$ cat src/rtl/alu_pkg.sv
// Shared types for the ALU output stage: opcode encoding and the queued result entry.
package alu_pkg;

   localparam int ALU_DATA_W = 64;
   localparam int ALU_OP_W   = 3;

   typedef enum logic [ALU_OP_W-1:0] {
      ADDC = 3'd0,
      SUB  = 3'd1,
      MUL  = 3'd2,
      DIV  = 3'd3,
      MOD  = 3'd4,
      AND  = 3'd5,
      OR   = 3'd6,
      ADD  = 3'd7
   } alu_op_e;

   typedef struct packed {
      logic [ALU_DATA_W-1:0] result;
      alu_op_e               op;
      logic                  zero;
      logic                  div0;
      logic                  hi_nz;
   } alu_rslt_t;

   function automatic logic is_div_class(alu_op_e op);
      return (op == DIV) || (op == MOD);
   endfunction

endpackage

$ cat src/rtl/alu_flag_gen.sv
// Combinational status-flag derivation for one ALU result before it enters the queue.
module alu_flag_gen
   import alu_pkg::*;
(
   input  logic [ALU_DATA_W-1:0] result_i,
   input  logic [ALU_OP_W-1:0]   opcode_i,
   input  logic                  b_zero_i,
   output alu_rslt_t             rslt_o
);

   alu_op_e               op;
   logic                  div0;
   logic [ALU_DATA_W-1:0] result_fix;

   assign op   = alu_op_e'(opcode_i);
   assign div0 = is_div_class(op) & b_zero_i;

   // A divide by zero leaves the ALU output undefined; force a known pattern instead.
   assign result_fix = div0 ? '1 : result_i;

   always_comb begin
      rslt_o        = '0;
      rslt_o.result = result_fix;
      rslt_o.op     = op;
      rslt_o.zero   = (result_fix == '0);
      rslt_o.div0   = div0;
      rslt_o.hi_nz  = |result_fix[ALU_DATA_W-1:32];
   end

endmodule

$ cat src/rtl/alu_result_queue.sv
// Flag-tagged result FIFO between the combinational ALU and a stallable consumer.
// Optional saturating divide-by-zero counter enabled by ALU_RSLT_STATS_EN.
module alu_result_queue
   import alu_pkg::*;
#(
   parameter int DATA_W = ALU_DATA_W,
   parameter int OP_W   = ALU_OP_W,
   parameter int DEPTH  = 4
) (
   input  logic                     clk,
   input  logic                     rst_n,
   input  logic                     in_valid,
   output logic                     in_ready,
   input  logic [DATA_W-1:0]        in_result,
   input  logic [OP_W-1:0]          in_opcode,
   input  logic                     in_b_zero,
   output logic                     out_valid,
   input  logic                     out_ready,
   output logic [DATA_W-1:0]        out_result,
   output logic [OP_W-1:0]          out_opcode,
   output logic                     out_zero,
   output logic                     out_div0,
   output logic                     out_hi_nz,
   output logic [$clog2(DEPTH):0]   count
`ifdef ALU_RSLT_STATS_EN
  ,output logic [15:0]              stat_div0_cnt
`endif
);

   localparam int AW = $clog2(DEPTH);
   localparam int CW = AW + 1;

   alu_rslt_t         mem_q [DEPTH];
   logic [AW-1:0]     wr_q, wr_d;
   logic [AW-1:0]     rd_q, rd_d;
   logic [CW-1:0]     cnt_q, cnt_d;
   alu_rslt_t         entry;
   alu_rslt_t         head;
   logic              push;
   logic              pop;

   alu_flag_gen u_flag_gen (
      .result_i (in_result),
      .opcode_i (in_opcode),
      .b_zero_i (in_b_zero),
      .rslt_o   (entry)
   );

   // Ready and valid come only from the registered count, so no in->out path exists.
   assign in_ready  = (cnt_q != CW'(DEPTH));
   assign out_valid = (cnt_q != '0);
   assign push      = in_valid & in_ready;
   assign pop       = out_valid & out_ready;

   always_comb begin
      wr_d  = wr_q;
      rd_d  = rd_q;
      cnt_d = cnt_q;
      if (push) wr_d = wr_q + AW'(1);
      if (pop)  rd_d = rd_q + AW'(1);
      case ({push, pop})
         2'b10:   cnt_d = cnt_q + CW'(1);
         2'b01:   cnt_d = cnt_q - CW'(1);
         default: cnt_d = cnt_q;
      endcase
   end

   always_ff @(posedge clk) begin
      if (!rst_n) begin
         for (int i = 0; i < DEPTH; i++) mem_q[i] <= '0;
         wr_q  <= '0;
         rd_q  <= '0;
         cnt_q <= '0;
      end else begin
         if (push) mem_q[wr_q] <= entry;
         wr_q  <= wr_d;
         rd_q  <= rd_d;
         cnt_q <= cnt_d;
      end
   end

   assign head       = mem_q[rd_q];
   assign out_result = head.result;
   assign out_opcode = head.op;
   assign out_zero   = head.zero;
   assign out_div0   = head.div0;
   assign out_hi_nz  = head.hi_nz;
   assign count      = cnt_q;

`ifdef ALU_RSLT_STATS_EN
   logic [15:0] div0_cnt_q, div0_cnt_d;

   always_comb begin
      div0_cnt_d = div0_cnt_q;
      if (push && entry.div0 && (div0_cnt_q != 16'hFFFF)) div0_cnt_d = div0_cnt_q + 16'd1;
   end

   always_ff @(posedge clk) begin
      if (!rst_n) div0_cnt_q <= '0;
      else        div0_cnt_q <= div0_cnt_d;
   end

   assign stat_div0_cnt = div0_cnt_q;
`endif

endmodule

$ cat config.mk
export PLATFORM = ihp-sg13g2
export DESIGN_NAME = alu_result_queue
export DESIGN_NICKNAME = d
export VERILOG_FILES = /design/src/rtl/alu_pkg.sv /design/src/rtl/alu_flag_gen.sv /design/src/rtl/alu_result_queue.sv
export SDC_FILE = /design/constraint.sdc
export NUM_CORES = 1
export LEC_CHECK = 0
export BUFFER_PORTS_ARGS = -buffer_cell sg13g2_buf_2
export CORE_ASPECT_RATIO = 1.4
export CORE_UTILIZATION = 35
export DETAILED_ROUTE_END_ITERATION = 10
export GPL_TIMING_DRIVEN = 0
export PLACE_DENSITY = 0.6
export SLEW_MARGIN = 20
export SYNTH_ARGS = -nofsm -noshare
export SYNTH_HDL_FRONTEND = slang
export SYNTH_SLANG_ARGS = --single-unit
$ cat constraint.sdc
create_clock -name clk -period 2.67 [get_ports clk]
set_clock_uncertainty 0.1 [all_clocks]
set_input_delay 0.1335 -clock clk [delete_from_list [all_inputs] [get_ports clk]]
set_output_delay 0.1335 -clock clk [all_outputs]
set_load 0.02 [all_outputs]
$ cat ihp-sg13g2_excerpts/config.mk
# From ihp-sg13g2/config.mk (excerpt)
# A value set with ?= is a default, which the design's own settings replace.
export DONT_USE_CELLS += \
sg13g2_lgcp_1 \
sg13g2_sighold \
sg13g2_slgcp_1 \
sg13g2_dfrbp_2
export IO_PLACER_V ?= Metal2
export IO_PLACER_H ?= Metal3
export CORE_MARGIN ?= 17.5
export PLACE_DENSITY ?= 0.65
export MIN_ROUTING_LAYER    ?= Metal2
export MAX_ROUTING_LAYER    ?= Metal5
$ cat ihp-sg13g2_excerpts/tech.lef
# From ihp-sg13g2/lef/sg13g2_tech.lef (excerpt)
LAYER Metal2
  TYPE ROUTING ;
  DIRECTION VERTICAL ;
  PITCH 0.48 ;
  WIDTH 0.20 ;
END Metal2
LAYER Metal3
  TYPE ROUTING ;
  DIRECTION HORIZONTAL ;
  PITCH 0.42 ;
  WIDTH 0.20 ;
END Metal3
LAYER Metal4
  TYPE ROUTING ;
  DIRECTION VERTICAL ;
  PITCH 0.48 ;
  WIDTH 0.20 ;
END Metal4
LAYER Metal5
  TYPE ROUTING ;
  DIRECTION HORIZONTAL ;
  PITCH 0.42 ;
  WIDTH 0.20 ;
END Metal5
# From ihp-sg13g2/lef/sg13g2_stdcell.lef (excerpt)
SITE CoreSite
  CLASS CORE ;
  SIZE 0.48 BY 3.78 ;
END CoreSite
$ cat ihp-sg13g2_excerpts/setRC.tcl
# From ihp-sg13g2/setRC.tcl (excerpt)
# kohm/um and pF/um, for estimates until the routed wires are extracted.
set_layer_rc -layer Metal2 -resistance 2.53519E-03 -capacitance 1.69121E-04
set_layer_rc -layer Metal3 -resistance 1.54329E-03 -capacitance 1.82832E-04
set_layer_rc -layer Metal4 -resistance 6.31424E-04 -capacitance 1.66454E-04
set_layer_rc -layer Metal5 -resistance 6.84051E-04 -capacitance 8.57431E-05
set_wire_rc -signal -resistance 2.07259E-03 -capacitance 1.73072E-04
set_wire_rc -clock -resistance 2.48603E-03 -capacitance 1.44812E-04
$ cat ihp-sg13g2_excerpts/cells.lib
/* Parts of the Liberty data used for synthesis and timing (excerpt, values as in the source). It
   holds, for a selection of cell families, the type with the most instances after synthesis of run
   1. It also covers part of the worst setup path after synthesis of run 1. Delay tables are given
   for some arcs of that path, cut to the rows and columns near its slews and loads. Of an arc's
   conditions, only those that set its delay on the path are kept. Further tables are examples, with
   their first few index points only. Other cells, attributes and tables are omitted. */
/* ihp-sg13g2/lib/sg13g2_stdcell_typ_1p20V_25C.lib */
library (sg13g2_stdcell_typ_1p20V_25C) {
  delay_model : table_lookup;
  capacitive_load_unit (1,pf);
  leakage_power_unit : "1pW";
  time_unit : "1ns";
  voltage_unit : "1V";
  nom_temperature : 25;
  nom_voltage : 1.2;
  operating_conditions (sg13g2_stdcell_typ_1p20V_25C) {
    process : 1;
    temperature : 25;
    voltage : 1.2;
  }
  lu_table_template (TIMING_DELAY_7x7ds1) {
    variable_1 : input_net_transition;
    variable_2 : total_output_net_capacitance;
  }
  power_lut_template (passive_POWER_7x1ds1) {
    variable_1 : input_transition_time;
  }
  cell (sg13g2_a21oi_2) {
    area : 14.5152;
    pin (Y) {
      direction : "output";
      function : "!((A1*A2)+B1)";
      timing () {
        related_pin : "A2";
        timing_sense : negative_unate;
        timing_type : combinational;
        cell_fall (TIMING_DELAY_7x7ds1) {
          index_1 ("0.0186, 0.0966, 0.174");
          index_2 ("0.001, 0.0468");
          values ( \
            "0.0407251, 0.137925", \
            "0.0687005, 0.175312", \
            "0.0866366, 0.20758" \
          );
        }
      }
    }
    pin (A1) {
      direction : "input";
      capacitance : 0.00581304;
    }
    pin (A2) {
      direction : "input";
      capacitance : 0.00608028;
    }
    pin (B1) {
      direction : "input";
      capacitance : 0.00564011;
    }
  }
  cell (sg13g2_buf_2) {
    area : 9.072;
    pin (X) {
      direction : "output";
      function : "A";
      timing () {
        related_pin : "A";
        timing_sense : positive_unate;
        timing_type : combinational;
        cell_rise (TIMING_DELAY_7x7ds1) {
          index_1 ("0.0186, 0.0966");
          index_2 ("0.001, 0.0468");
          values ( \
            "0.0560683, 0.126202", \
            "0.0935084, 0.164723" \
          );
        }
      }
    }
    pin (A) {
      direction : "input";
      capacitance : 0.00261926;
    }
  }
  cell (sg13g2_dfrbpq_1) {
    area : 48.9888;
    cell_leakage_power : 510.516;
    pin (Q) {
      direction : "output";
      function : "IQ";
    }
    pin (CLK) {
      direction : "input";
      capacitance : 0.00276968;
      internal_power () {
        rise_power (passive_POWER_7x1ds1) {
          index_1 ("0.0186, 0.0966, 0.174");
          values ( \
            "0.0110468, 0.0106605, 0.0106869" \
          );
        }
      }
    }
    pin (D) {
      direction : "input";
      capacitance : 0.00141962;
    }
    pin (RESET_B) {
      direction : "input";
      capacitance : 0.00508666;
    }
    ff (IQ,IQN) {
      clear : "RESET_B'";
      clocked_on : "CLK";
      next_state : "D";
    }
  }
  cell (sg13g2_mux4_1) {
    area : 38.1024;
    cell_leakage_power : 464.975;
    pin (X) {
      direction : "output";
      function : "(A0*(!S0*!S1))+(A1*(S0*!S1))+(A2*(!S0*S1))+(A3*(S0*S1))";
    }
    pin (A0) {
      direction : "input";
      capacitance : 0.0027824;
    }
    pin (A1) {
      direction : "input";
      capacitance : 0.00275974;
    }
    pin (A2) {
      direction : "input";
      capacitance : 0.00278105;
    }
    pin (A3) {
      direction : "input";
      capacitance : 0.00284281;
    }
    pin (S0) {
      direction : "input";
      capacitance : 0.00824878;
    }
    pin (S1) {
      direction : "input";
      capacitance : 0.00501805;
    }
  }
  cell (sg13g2_nand2_1) {
    area : 7.2576;
    pin (Y) {
      direction : "output";
      function : "!(A*B)";
      timing () {
        related_pin : "A";
        timing_sense : negative_unate;
        timing_type : combinational;
        cell_rise (TIMING_DELAY_7x7ds1) {
          index_1 ("0.0186, 0.0966");
          index_2 ("0.001, 0.0234");
          values ( \
            "0.022718, 0.0868603", \
            "0.0437056, 0.129513" \
          );
        }
      }
    }
    pin (A) {
      direction : "input";
      capacitance : 0.00288593;
    }
    pin (B) {
      direction : "input";
      capacitance : 0.00297812;
    }
  }
  cell (sg13g2_nand3_1) {
    area : 9.072;
    cell_leakage_power : 87.1848;
    pin (Y) {
      direction : "output";
      function : "!(A*B*C)";
    }
    pin (A) {
      direction : "input";
      capacitance : 0.00287977;
    }
    pin (B) {
      direction : "input";
      capacitance : 0.00300949;
    }
    pin (C) {
      direction : "input";
      capacitance : 0.00297917;
    }
  }
  cell (sg13g2_nor2_1) {
    area : 7.2576;
    cell_leakage_power : 82.9235;
    pin (Y) {
      direction : "output";
      function : "!(A+B)";
    }
    pin (A) {
      direction : "input";
      capacitance : 0.00304068;
    }
    pin (B) {
      direction : "input";
      capacitance : 0.00291906;
    }
  }
  cell (sg13g2_nor2_2) {
    area : 10.8864;
    pin (Y) {
      direction : "output";
      function : "!(A+B)";
      timing () {
        related_pin : "A";
        timing_sense : negative_unate;
        timing_type : combinational;
        cell_rise (TIMING_DELAY_7x7ds1) {
          index_1 ("0.0186, 0.0966");
          index_2 ("0.001, 0.0234");
          values ( \
            "0.0393946, 0.106203", \
            "0.0627281, 0.136898" \
          );
        }
      }
    }
    pin (A) {
      direction : "input";
      capacitance : 0.00580332;
    }
    pin (B) {
      direction : "input";
      capacitance : 0.00560432;
    }
  }
  cell (sg13g2_o21ai_1) {
    area : 9.072;
    cell_leakage_power : 126.64;
    pin (Y) {
      direction : "output";
      function : "!((A1+A2)*B1)";
      timing () {
        related_pin : "B1";
        timing_sense : negative_unate;
        timing_type : combinational;
        when : "(!A1 * A2)";
        cell_rise (TIMING_DELAY_7x7ds1) {
          index_1 ("0.0186, 0.0966");
          index_2 ("0.001, 0.0234");
          values ( \
            "0.0262113, 0.103863", \
            "0.049992, 0.147256" \
          );
        }
      }
    }
    pin (A1) {
      direction : "input";
      capacitance : 0.00337155;
    }
    pin (A2) {
      direction : "input";
      capacitance : 0.0033406;
    }
    pin (B1) {
      direction : "input";
      capacitance : 0.00320963;
    }
  }
}
# == Word level (Yosys, flattened, before mapping) ==
# Memory sizes are Yosys's and may differ from the RTL's. A register that Yosys moved wholly into a read port is not among the register bits.
# Cells that the tools add are included.
# totals
mem_count,1
mem_bits_rw,280
word_cells,33
reg_bits,7
out_inout_bits,75
inputBits,72
# mem_list
memory,words,width,read_ports,rd_clocked_by_memory_dff,wr,line,rtl
mem_q,4,70,1,1,4,alu_result_queue.sv:33,alu_rslt_t mem_q [DEPTH];
# op_classes
eq_ne,5
reduce_logical,6
n_bitwise,3
n_addsub,4
muxes,11
# op_table
operator,count
70-bit two-way mux,1
70-bit OR reduction,1
64-bit zero test,1
64-bit two-way mux,1
32-bit OR reduction,1
2-bit two-way mux,3
3-bit one-hot mux with 2 select lines,1
1-bit two-way mux,5
"2-bit by 1-bit adder with 2-bit output, second input constant",2
"3-bit by 1-bit adder with 3-bit output, second input constant",1
1-bit AND,3
"3-bit by 2-bit == test with 1-bit output, second input constant",1
"3-bit == test, second input constant",1
"3-bit != test, second input constant",1
3-bit nonzero test,1
"3-bit by 1-bit subtractor with 3-bit output, second input constant",1
"2-bit by 1-bit == test with 1-bit output, second input constant",1
"2-bit == test, second input constant",1
2-bit nonzero test,1
1-bit logical OR,1

# == Depth between registers and ports, before layout ==
# Gate-level depths: netlist of run 1.
# logic_depth
depth_word,7
depth_mapped,9
ltp_nobuf,5

# == Hierarchy ==
# From an unflattened synthesis of run 1, not the netlist that was laid out.
# unflattened
hier_cells,1482
area_unflattened_um2,27985.2
# modules_own_cells
mod,area_each_um2,instances,cells_each,seq_area_each_um2
alu_result_queue,26889.4,1,1375,14157.8
alu_flag_gen,1095.9,1,107,0.0

# == Worst setup path after synthesis of run 1 ==
# OpenSTA, ideal clock, no wires.
# synth_path
path_type,reg2reg
start,"register cnt_q[0], in the netlist count[0]"
end,memory mem_q[0][60] (netlist bit)
period_less_slack_ps,1240
arrival_ps,1012
required_time_ps,2442
stages_incl_launch_ff,10
path_slack_ps,1430
cell_sequence,dfrbpq_1 > buf_2 > nor2_2 > a21oi_2 > nand2_1 > buf_2 > buf_4 > buf_4 > nand3_1 > o21ai_1
# synth_rtl
element,line,rtl
"start, declared",alu_result_queue.sv:36,"logic [CW-1:0] cnt_q, cnt_d;"
"start signal, assigned",alu_result_queue.sv:78,cnt_q <= cnt_d;
"end, declared",alu_result_queue.sv:33,

# == The excerpt's cells in the synthesized netlist of run 1 ==
# synth_cells_by_type
lib_cell,count,area_um2
dfrbpq_1,289,14157.8
o21ai_1,282,2558.3
nand3_1,214,1941.4
nand2_1,78,566.1
nor2_1,71,515.3
mux4_1,70,2667.2
buf_2,50,453.6
a21oi_2,2,29.0
nor2_2,1,10.9
types not in the excerpt (21),126,1190.2
total,1183,24089.8

# == Worst setup path after synthesis of run 1, arc by arc ==
# OpenSTA, ideal clock, no wires.
# synth_path_start
path_type,reg2reg
launch_clock_arrival_ns,0.0000
# synth_path_arcs
lib_cell,arc,edges,input_transition_ns,output_load_pF,cell_delay_ns,out_arrival_ns
dfrbpq_1,CLK to Q,rise to fall,0.0000,0.0226,0.1981,0.1981
buf_2,A to X,fall to fall,0.0763,0.0252,0.1209,0.3190
nor2_2,A to Y,fall to rise,0.0519,0.0185,0.1041,0.4231
a21oi_2,A2 to Y,rise to fall,0.0965,0.0217,0.1169,0.5400
nand2_1,A to Y,fall to rise,0.0959,0.0027,0.0499,0.5899
buf_2,A to X,rise to rise,0.0376,0.0130,0.0836,0.6735
buf_4,A to X,rise to rise,0.0390,0.0302,0.1057,0.7792
buf_4,A to X,rise to rise,0.0475,0.0310,0.1110,0.8902
nand3_1,C to Y,rise to fall,0.0485,0.0031,0.0800,0.9703
o21ai_1,B1 to Y,fall to rise,0.0645,0.0014,0.0418,1.0121
# synth_capture
arrival_ns,1.0121
required_time_ns,2.4418
path_slack_ns,1.4297

==> results of run 1 <==
## power breakdown
group          internal [mW]  switching [mW]
Combinational          0.941           0.862
Clock                   2.72            1.35
Sequential              6.21          0.0858
Total                   9.88            2.30
## cells in the final DEF, fill, tap and decap left out
master and n:
nand3_1 214, tiehi 289, inv_1 7, or3_1 1
buf_4 10, a21oi_2 2, o21ai_1 282, buf_16 50
mux4_1 70, buf_8 1, and3_1 1, nor2b_1 3
nor3_1 4, xnor2_1 3, nand2_1 78, a21oi_1 5
dfrbpq_1 289, nor2_2 1, nor2b_2 1, nand4_1 3
xor2_1 2, nor2_1 71, nand3b_1 3, nand2b_1 2
buf_1 162, and2_1 2, a221oi_1 1, a21o_1 1
buf_2 195, and4_1 3, nor4_1 15
## layer usage
metal / vias to the layer above / global-route usage (%)
Metal5: - / 0
Metal4: 4 / 0.205
Metal3: 234 / 13.7
Metal2: 5202 / 23.1
Metal1: 5491 / -
## registers in the layout, summed over array words and instances (netlist names), named ones only
| register | count |
|---|---|
| mem_q | 280 |
| rd_q | 2 |
| wr_q | 2 |
| count | 3 |
## path summary, 6_finish.rpt
check                                    from              to  slack [ns]  cells after the start
worst max-delay path                     flop  out_result[43]        0.54                      5
worst min-delay path            in_result[49]    mem_q[3][55]        0.04                      3
worst max register to register       count[0]    mem_q[3][30]        0.63                     10
worst min register to register   mem_q[3][20]    mem_q[3][20]        0.18                      2
## cell type report
type,instances,area share [%]
Timing Repair Buffer,249,6.78
Tie cell,289,6.87
Clock buffer,50,7.43
Clock inverter,1,0.0178
Buffer,119,3.42
Multi-Input combinational cell,768,29.0
Inverter,6,0.107
Sequential cell,289,46.4
## logic make-up (layout without fill, tap and decap cells)
group,count (synthesis),in the layout,share of synthesized area (%)
mux,70,70,11.1
buf+inv,125,425,4.47
xor+xnor,5,5,0.301
simple gates,402,402,14.3
other cells,1,289,0.0301
compound gates,291,291,11.0
flops,289,289,58.8
## through the flow
stage                     util, %  power, mW  hold slack (ns)
final                        45.1       12.2           0.0428
after global routing         45.1       12.5           0.0124
after CTS                    45.1       12.2          0.00121
after detailed placement     41.7       8.15            0.178
after global placement       40.6       8.07            0.171
after floorplan                 -       7.59            0.162
## critical path, cell delays in order, from the launching register on
cell,delay (ns)
dfrbpq_1,0.16
buf_1,0.31
buf_2,0.23
buf_1,0.40
mux4_1,0.40
buf_2,0.13
==> impl_metrics.csv, run 1 <==
group,metric,value,unit
status,status,"complete, no violations",
clocking,cts_made_buffers,46,
power,powerDensity,399,nW/µm²
global_route,grt_pass1_wl,89.6,mm
cells_and_area,syn_to_final_growth,26.7,%
drt,top_layer_used,"Metal5",
floorplanning,die_area,88700,µm²
global_route,grt_start_max_net_pins,9,
synthesis,synthCells,1183,
synthesis,synth.avg_cell_area,20.4,µm²
synthesis,synth.most_common_cell,"dfrbpq_1",
global_route,antenna_found_initial,0,
placement,place_area,28300,µm²
synthesis,synthFlopType,"dfrbpq_1",
synthesis,yosysTopAreaCell,"dfrbpq_1",
timing,worst_pin_slew,0.459,ns
cells_and_area,nFillCells,4006,
floorplanning,rows,81,
cells_and_area,drive_above_1_share,14.7,%
synthesis,netlist.area_leader.share,58.8,%
drt,drt-vias-per-instance,6.17,
placement,placedCellCount,1720,
synthesis,yosys_register_bits,289,
drt,wl,61.6,mm
power,p_leak,2500,nW
setup_path,worst_setup_path_start_kind,"flop",
clocking,cts-root-buf,"buf_16",
cells_and_area,nNetsFinal,1840,
timing,fmax,469,MHz
setup_path,worstSetupPathType,"reg2out",
timing,fin_ws,0.537,ns
global_route,grt_overflow,0,
job,maxCapViolCount,0,
floorplanning,boundaryPins,147,
global_route,grtUsageTotal,9.01,%
placement,place_hpwl,47.8,mm
setup_path,critPathMaxFanout,8,
drt,wl_metal3,26.3,mm
timing,finalMaxSlewViolations,0,
timing,finalHoldViolations,0,
clocking,htree_levels,3,
clocking,cts_buffer_depth,3,
floorplanning,die_w,257,µm
timing,relSlewSlack,81.7,%
setup_path,worst_ep_required_time,2.44,ns
cells_and_area,antenna_cells,0,
floorplanning,core,67800,µm²
clocking,clk_latency,0.26,ns
drt,wl_metal4,1.66,mm
timing,setup_viol,0,
cells_and_area,fin_area,30500,µm²
clocking,ctsHoldBuffers,0,
placement,routabilityCongestion,0.510,
cells_and_area,multi_input_area,8850,µm²
floorplanning,num_tap_cells,0,
clocking,cts_tree,"built",
timing,drv_fanout,0,
drt,drt-pass1-iter-count,4,
clocking,cts_sinks,289,
placement,port_buffers,145,
clocking,postCtsSetupBuffers,0,
drt,wl_per_cell,34.8,µm
synthesis,synth_common_cells,"dfrbpq_1, o21ai_1, nand3_1",
setup_path,cp.arrival,1.90,ns
synthesis,yosysWarnings,1,
setup_path,cp-end-kind,"output pin",
cells_and_area,regArea,14200,µm²
drt,num_vias,10900,
clocking,path_clk_slew,0.03,ns
power,vdd_ir_drop_max,13.5,mV
timing,min_period,2.13,ns
synthesis,synth_area_leaders,"dfrbpq_1, mux4_1, o21ai_1, nand3_1, nand2_1",
timing,grt_setup_unrepaired,"no",
clocking,post_cts_resized,0,
drt,post-route-drc-count,0,
cells_and_area,stdcell_count,1771,
timing,fin_crit_sh,79.9,%
timing,final.setup.tns,0,ns
floorplanning,die_y,345,µm
placement,dp_slack,0.588,ns
drt,drt-metal2-wl,33.6,mm
floorplanning,initial_core_util,35.6,%
drt,drtIter0Drc,579,
synthesis,syn-cell-area,24100,µm²
global_route,grt_pass1_vias,11400,
synthesis,seq_area_frac_synth,58.8,%
min_path,hold_class,"in2reg",
synthesis,synth_cell_type_count,30,
drt,detail-route-antenna-nets,0,
(Power assumes the default switching activity.)
==> inputs of run 2 (changes only) <==
- ABC_AREA: not set -> 1
- PLACE_DENSITY: 0.6 -> 0.62
- clock period: 2.67 -> 1.85 ns (I/O delays scaled with it)
==> run 2 against run 1 <==
Worst hold slack got worse by 0.00070 ns. Cell count rose by 23%. Critical endpoint is now out_result[62]. Area after synthesis up 4.0%.
==> impl_metrics.csv, run 2 <==
group,metric,value,unit
setup_path,crit_chain,"buf_2 > buf_4 > buf_1 > buf_2 > a21oi_1 > a22oi_1 > buf_2",
global_route,grt_pass1_vias,13100,
floorplanning,core,70800,µm²
drt,drtIter0Drc,763,
setup_path,slowest_stage,"dfrbpq_2",
cells_and_area,top_register,"mem_q",
clocking,cts_buffer_depth,3,
global_route,antenna_found_initial,0,
timing,worst_pin_slew,0.332,ns
timing,grt_setup_unrepaired,"yes",
floorplanning,initial_core_util,35.4,%
cells_and_area,syn_to_final_growth,27.6,%
cells_and_area,final_common_cell,"nand2_1",
drt,drt-pass1-iter-count,5,
power,vdd_ir_drop_max,26.5,mV
status,status,"complete, no violations",
synthesis,yosysTopAreaCell,"dfrbpq_1",
synthesis,netlist.area_leader.share,56.5,%
cells_and_area,mostFrequentLayoutCells,"nand2_1, tiehi, o21ai_1",
timing,drv_fanout,0,
setup_path,critical_path.most_common_cell,"buf_2",
setup_path,worstSetupPathType,"reg2out",
clocking,htree_levels,3,
drt,detail-route-antenna-nets,0,
global_route,grt_overflow,0,
drt,wl_per_cell,30.8,µm
placement,routabilityCongestion,0.505,
timing,relSlewSlack,86.7,%
floorplanning,die_w,261,µm
placement,place_hpwl,52.4,mm
synthesis,synth_common_cells,"nand2_1, dfrbpq_1, o21ai_1",
synthesis,synthCells,1569,
synthesis,syn-cell-area,25000,µm²
floorplanning,num_tap_cells,0,
setup_path,cp.arrival,1.53,ns
floorplanning,die_y,352,µm
cells_and_area,drive_above_1_share,14.8,%
global_route,grtUsageTotal,9.47,%
synthesis,seq_area_frac_synth,56.5,%
min_path,hold_class,"in2reg",
cells_and_area,largest_reg_flops,280,
placement,port_buffers,146,
timing,fin_crit_sh,93.3,%
power,powerDensity,539,nW/µm²
setup_path,r2r-start,"count[0]",
setup_path,cp_top_family,"buffers and inverters",
timing,min_period,1.73,ns
synthesis,synth_cell_type_count,22,
setup_path,critPathMaxFanout,8,
floorplanning,rows,83,
clocking,cts_sinks,289,
cells_and_area,antenna_cells,0,
drt,drt-vias-per-instance,5.88,
drt,num_vias,12800,
timing,finalHoldWorstSlack,0.0421,ns
min_path,worstHoldStart,"in_valid",
synthesis,synth.avg_cell_area,16.0,µm²
timing,fmax,579,MHz
clocking,cts-root-buf,"buf_16",
synthesis,yosys_register_bits,289,
timing,fin_ws,0.124,ns
power,power,17.2,mW
setup_path,worst_setup_path_start_kind,"flop",
timing,final.setup.tns,0,ns
timing,setup_viol,0,
floorplanning,die_area,91800,µm²
synthesis,synthFlopType,"dfrbpq_1",
clocking,clk_latency,0.27,ns
setup_path,cp-end-kind,"output pin",
setup_path,worst_ep_required_time,1.66,ns
placement,dp_slack,-0.417,ns
clocking,cts_made_buffers,46,
job,maxCapViolCount,0,
cells_and_area,nNetsFinal,2254,
synthesis,synth.most_common_cell,"nand2_1",
setup_path,max_stage_delay,0.24,ns
drt,post-route-drc-count,0,
clocking,cts_tree,"built",
floorplanning,boundaryPins,147,
power,p_leak,2590,nW
drt,wl,67.3,mm
timing,finalMaxSlewViolations,0,
synthesis,yosysWarnings,1,
global_route,grt_start_max_net_pins,11,
clocking,path_clk_slew,0.02,ns
synthesis,synth_area_leaders,"dfrbpq_1, nand2_1, o21ai_1, a21oi_1, a22oi_1",
timing,finalHoldViolations,0,
global_route,grt_pass1_wl,97.9,mm
setup_path,crit_buf_inv,5,
==> run 2: per-layer routing <==
metal / vias to the layer above / global-route usage, % / wire length [µm]
Metal5: - / 0 / 10
Metal4: 4 / 0.289 / 3010
Metal3: 395 / 15.4 / 30700
Metal2: 5997 / 23.0 / 33700
Metal1: 6450 / - / -
==> run 2: metrics by stage <==
| stage | instance area [µm²] | utilization [%] | std cells |
|---|---|---|---|
| final | 32000 | 45.2 | 2185 |
| after global routing | 32000 | 45.2 | 2185 |
| after CTS | 31700 | 44.8 | 2171 |
| after detailed placement | 29300 | 41.4 | 2116 |
| after global placement | 28500 | 40.2 | 2003 |
| after floorplan | 27100 | - | 1857 |
==> run 2: cell families after synthesis <==
kind of cell           share of synthesized area (%)
and+or+nand+nor                                 16.3
other                                         0.0290
AOI/OAI and AO/OA                               20.3
buffers and inverters                           6.81
DFF                                             56.5
==> run 2: timing repair <==
action,4_1_cts,5_1_grt
setup buffers,1,12
gates resized for setup,28,30
hold endpoints to repair,7,0
hold buffers,5,0
setup endpoints to repair,174,156
pin swaps,1,4
==> run 2: worst reg2reg max path, stage delays in order (launching register included) <==
cell and delay, ns:
dfrbpq_2 0.21, nor2_2 0.07, nand2_2 0.04, nand2_2 0.08
nor2_2 0.12, nand2_1 0.07, nand2_1 0.07, buf_2 0.11
buf_4 0.14, buf_4 0.12, buf_4 0.12, buf_4 0.13
buf_4 0.14, a21oi_1 0.08
==> run 2: where the power goes <==
group	internal (mW)	total (mW)	switching, mW
Combinational	0.728	2.33	1.60
Clock	3.93	5.89	1.96
Sequential	8.88	9.02	0.135
==> run 2: worst paths after layout <==
path | end | slack, ns | depth (start not counted)
max reg2reg | mem_q[3][28] | 0.13 | 13
min reg2reg | mem_q[0][13] | 0.18 | 2
max | out_result[62] | 0.12 | 7
min | wr_q[0] | 0.04 | 5
==> run 2: layout make-up <==
| type | instances | area (µm²) |
|---|---|---|
| Clock inverter | 1 | 5.44 |
| Tie cell | 289 | 2100 |
| Buffer | 118 | 1330 |
| Fill cell | 4302 | 38800 |
| Clock buffer | 50 | 2270 |
| Multi-Input combinational cell | 1096 | 9170 |
| Sequential cell | 289 | 14200 |
| Timing Repair Buffer | 279 | 2550 |
| Inverter | 63 | 370 |
==> inputs of run 3 (changes only) <==
- BUFFER_PORTS_ARGS: -buffer_cell sg13g2_buf_2 -> not set
- DONT_BUFFER_PORTS: not set -> 1
- PLACE_DENSITY: 0.62 -> 0.6
==> run 3 against run 2 <==
Worst setup slack better by 0.0045 ns. Clock power rose by 0.7%. Global-route usage grew 0.22 points. Sequential power barely moved. Power down 0.59%. Utilization down 0.33 points. Sequential share of layout area increased by 0.32 points. Sequential cell count unchanged. Critical endpoint is now mem_q[3][28]. Count of clock-buffer cells in the layout unchanged. Die area unchanged. Design area shrank 0.73%.
==> impl_metrics.csv, run 3 (synthesis gave the netlist of run 2 again) <==
group,metric,value,unit
drt,post-route-drc-count,0,
timing,finalHoldViolations,0,
cells_and_area,stdcell_count,2100,
floorplanning,die_y,352,µm
global_route,grt_pass1_vias,12800,
floorplanning,num_tap_cells,0,
placement,port_buffers,0,
placement,routabilityCongestion,0.509,
floorplanning,core,70800,µm²
placement,place_hpwl,52.3,mm
drt,wl_per_cell,32.7,µm
placement,placedCellCount,1972,
global_route,grtUsageTotal,9.69,%
timing,relSlewSlack,83.7,%
drt,num_vias,12600,
power,switching_power,3.69,mW
power,clockPowerShare,34.6,%
clocking,cts-root-buf,"buf_16",
drt,wl,68.6,mm
setup_path,cp.arrival,1.75,ns
power,power,17.1,mW
cells_and_area,final_core_utilization,44.8,%
clocking,cts_buffer_depth,3,
min_path,min_to,"mem_q[3][8]",
timing,fin_crit_sh,93.1,%
setup_path,crit_chain,"nor2_2 > nand2_2 > nand2_2 > nor2_2 > nand2_1 > nand2_1 > buf_4 > buf_8 > buf_4 > buf_4 > buf_4 > buf_8 > a21oi_1",
global_route,antenna_found_initial,0,
setup_path,crit_buf_inv,6,
status,status,"complete, no violations",
setup_path,r2r-start,"count[0]",
power,internal_power,13.4,mW
power,pwr-share-seq,52.7,%
floorplanning,rows,83,
setup_path,r2r_cells,13,
clocking,path_clk_slew,0.02,ns
power,p_leak,2610,nW
setup_path,critPathMaxFanout,8,
drt,drt-pass1-iter-count,5,
min_path,worstHoldStart,"in_result[2]",
drt,drt-vias-per-instance,6.00,
setup_path,worst_setup_path_start_kind,"flop",
setup_path,worstSetupPathType,"reg2reg",
setup_path,r2r_end,"mem_q[3][28]",
setup_path,reg2reg_setup_slack,0.13,ns
clocking,cts_made_buffers,46,
cells_and_area,antenna_cells,0,
job,maxCapViolCount,0,
setup_path,cp-end-kind,"flop",
clocking,htree_levels,3,
setup_path,worst_ep_required_time,1.88,ns
floorplanning,die_area,91800,µm²
drt,detail-route-antenna-nets,0,
min_path,min_path_cells,2,
timing,final.setup.tns,0,ns
clocking,cts_tree,"built",
timing,worst_pin_slew,0.410,ns
floorplanning,initial_core_util,35.4,%
setup_path,cp_top_family,"buffers and inverters",
setup_path,max_stage_delay,0.24,ns
drt,drtIter0Drc,842,
min_path,hold_class,"in2reg",
cells_and_area,mostFrequentLayoutCells,"nand2_1, tiehi, o21ai_1",
cells_and_area,final_common_cell,"nand2_1",
cells_and_area,syn_to_final_growth,26.7,%
global_route,grt_overflow,0,
power,combPwrFrac,12.7,%
cells_and_area,drive_above_1_share,9.24,%
timing,finalMaxSlewViolations,0,
clocking,clk_latency,0.27,ns
power,vdd_ir_drop_max,12.7,mV
floorplanning,boundaryPins,147,
clocking,cts_sinks,289,
power,power.share.switching,21.5,%
cells_and_area,largest_reg_flops,280,
timing,min_period,1.72,ns
timing,drv_fanout,0,
cells_and_area,nNetsFinal,2169,
setup_path,critical_path.most_common_cell,"buf_4",
global_route,grt_start_max_net_pins,9,
setup_path,slowest_stage,"dfrbpq_2",
timing,finalHoldWorstSlack,0.0306,ns
timing,fmax,581,MHz
global_route,grt_pass1_wl,98.7,mm
timing,setup_viol,0,
floorplanning,die_w,261,µm
cells_and_area,top_register,"mem_q",
power,powerDensity,540,nW/µm²
-- run 3: cell count changes in the layout (fill, tap and decap cells not counted), sizes merged --
| cell | change |
|---|---|
| buf | -147 |
| dlygate4sd3 | +62 |
-- run 3: how the worst max path moves through the flow --
| stage | start | cells after the start | end |
|---|---|---|---|
| finish | count[0] | 13 | mem_q[3][28] |
| global route | count[0] | 13 | mem_q[1][61] |
| CTS | count[0] | 13 | mem_q[3][28] |
| detailed placement | count[0] | 13 | mem_q[3][5] |
| global placement | flop | 6 | out_result[63] |
| floorplan | count[0] | 12 | mem_q[0][13] |
-- run 3: repair_timing --
action,in CTS,in global routing
hold buffers,66,1
gates resized for setup,39,44
pin swaps,7,10
setup endpoints to repair,273,225
endpoints found under the hold margin,233,3
setup buffers,9,3
-- run 3: layout make-up --
type | count | area [µm²]
sequential | 289 | 14200
buffer | 118 | 1350
tie | 289 | 2100
clock inverter | 1 | 5.44
multi-input combinational | 1096 | 9180
clock buffer | 50 | 2270
timing repair buffer | 194 | 2290
inverter | 63 | 377
fill | 4307 | 39000
-- run 3: stage by stage --
step | worst slack, ns | cell area (µm²)
after floorplan | 0.509 | 27100
after global placement | 0.140 | 27100
after detailed placement | -0.504 | 28000
after CTS | 0.0194 | 31500
after global routing | -0.00104 | 31700
final | 0.128 | 31700
-- run 3: power groups by stage --
stage | clock [mW] | sequential [mW] | combinational (mW)
floorplan | 0 | 9.04 | 1.18
global placement | 0 | 9.07 | 1.80
detailed placement | 0 | 9.07 | 2.01
CTS | 5.94 | 9.03 | 2.14
global route | 6.18 | 9.05 | 2.40
finish | 5.93 | 9.03 | 2.18
-- run 3: per-layer routing --
metal / wire length [µm] / vias up / global-route usage [%]
Metal5: 62 / - / 0
Metal4: 3480 / 10 / 0.460
Metal3: 31700 / 422 / 15.8
Metal2: 33400 / 5893 / 23.3
Metal1: - / 6281 / -
-- run 3: worst register-to-register path: cells and delay by family (launching register included) --
kind	cells	stage delay, ns
AO/OA/AOI/OAI	1	0.07
buffers and inverters	6	0.69
flip-flops	1	0.24
AND/OR/NAND/NOR	6	0.49
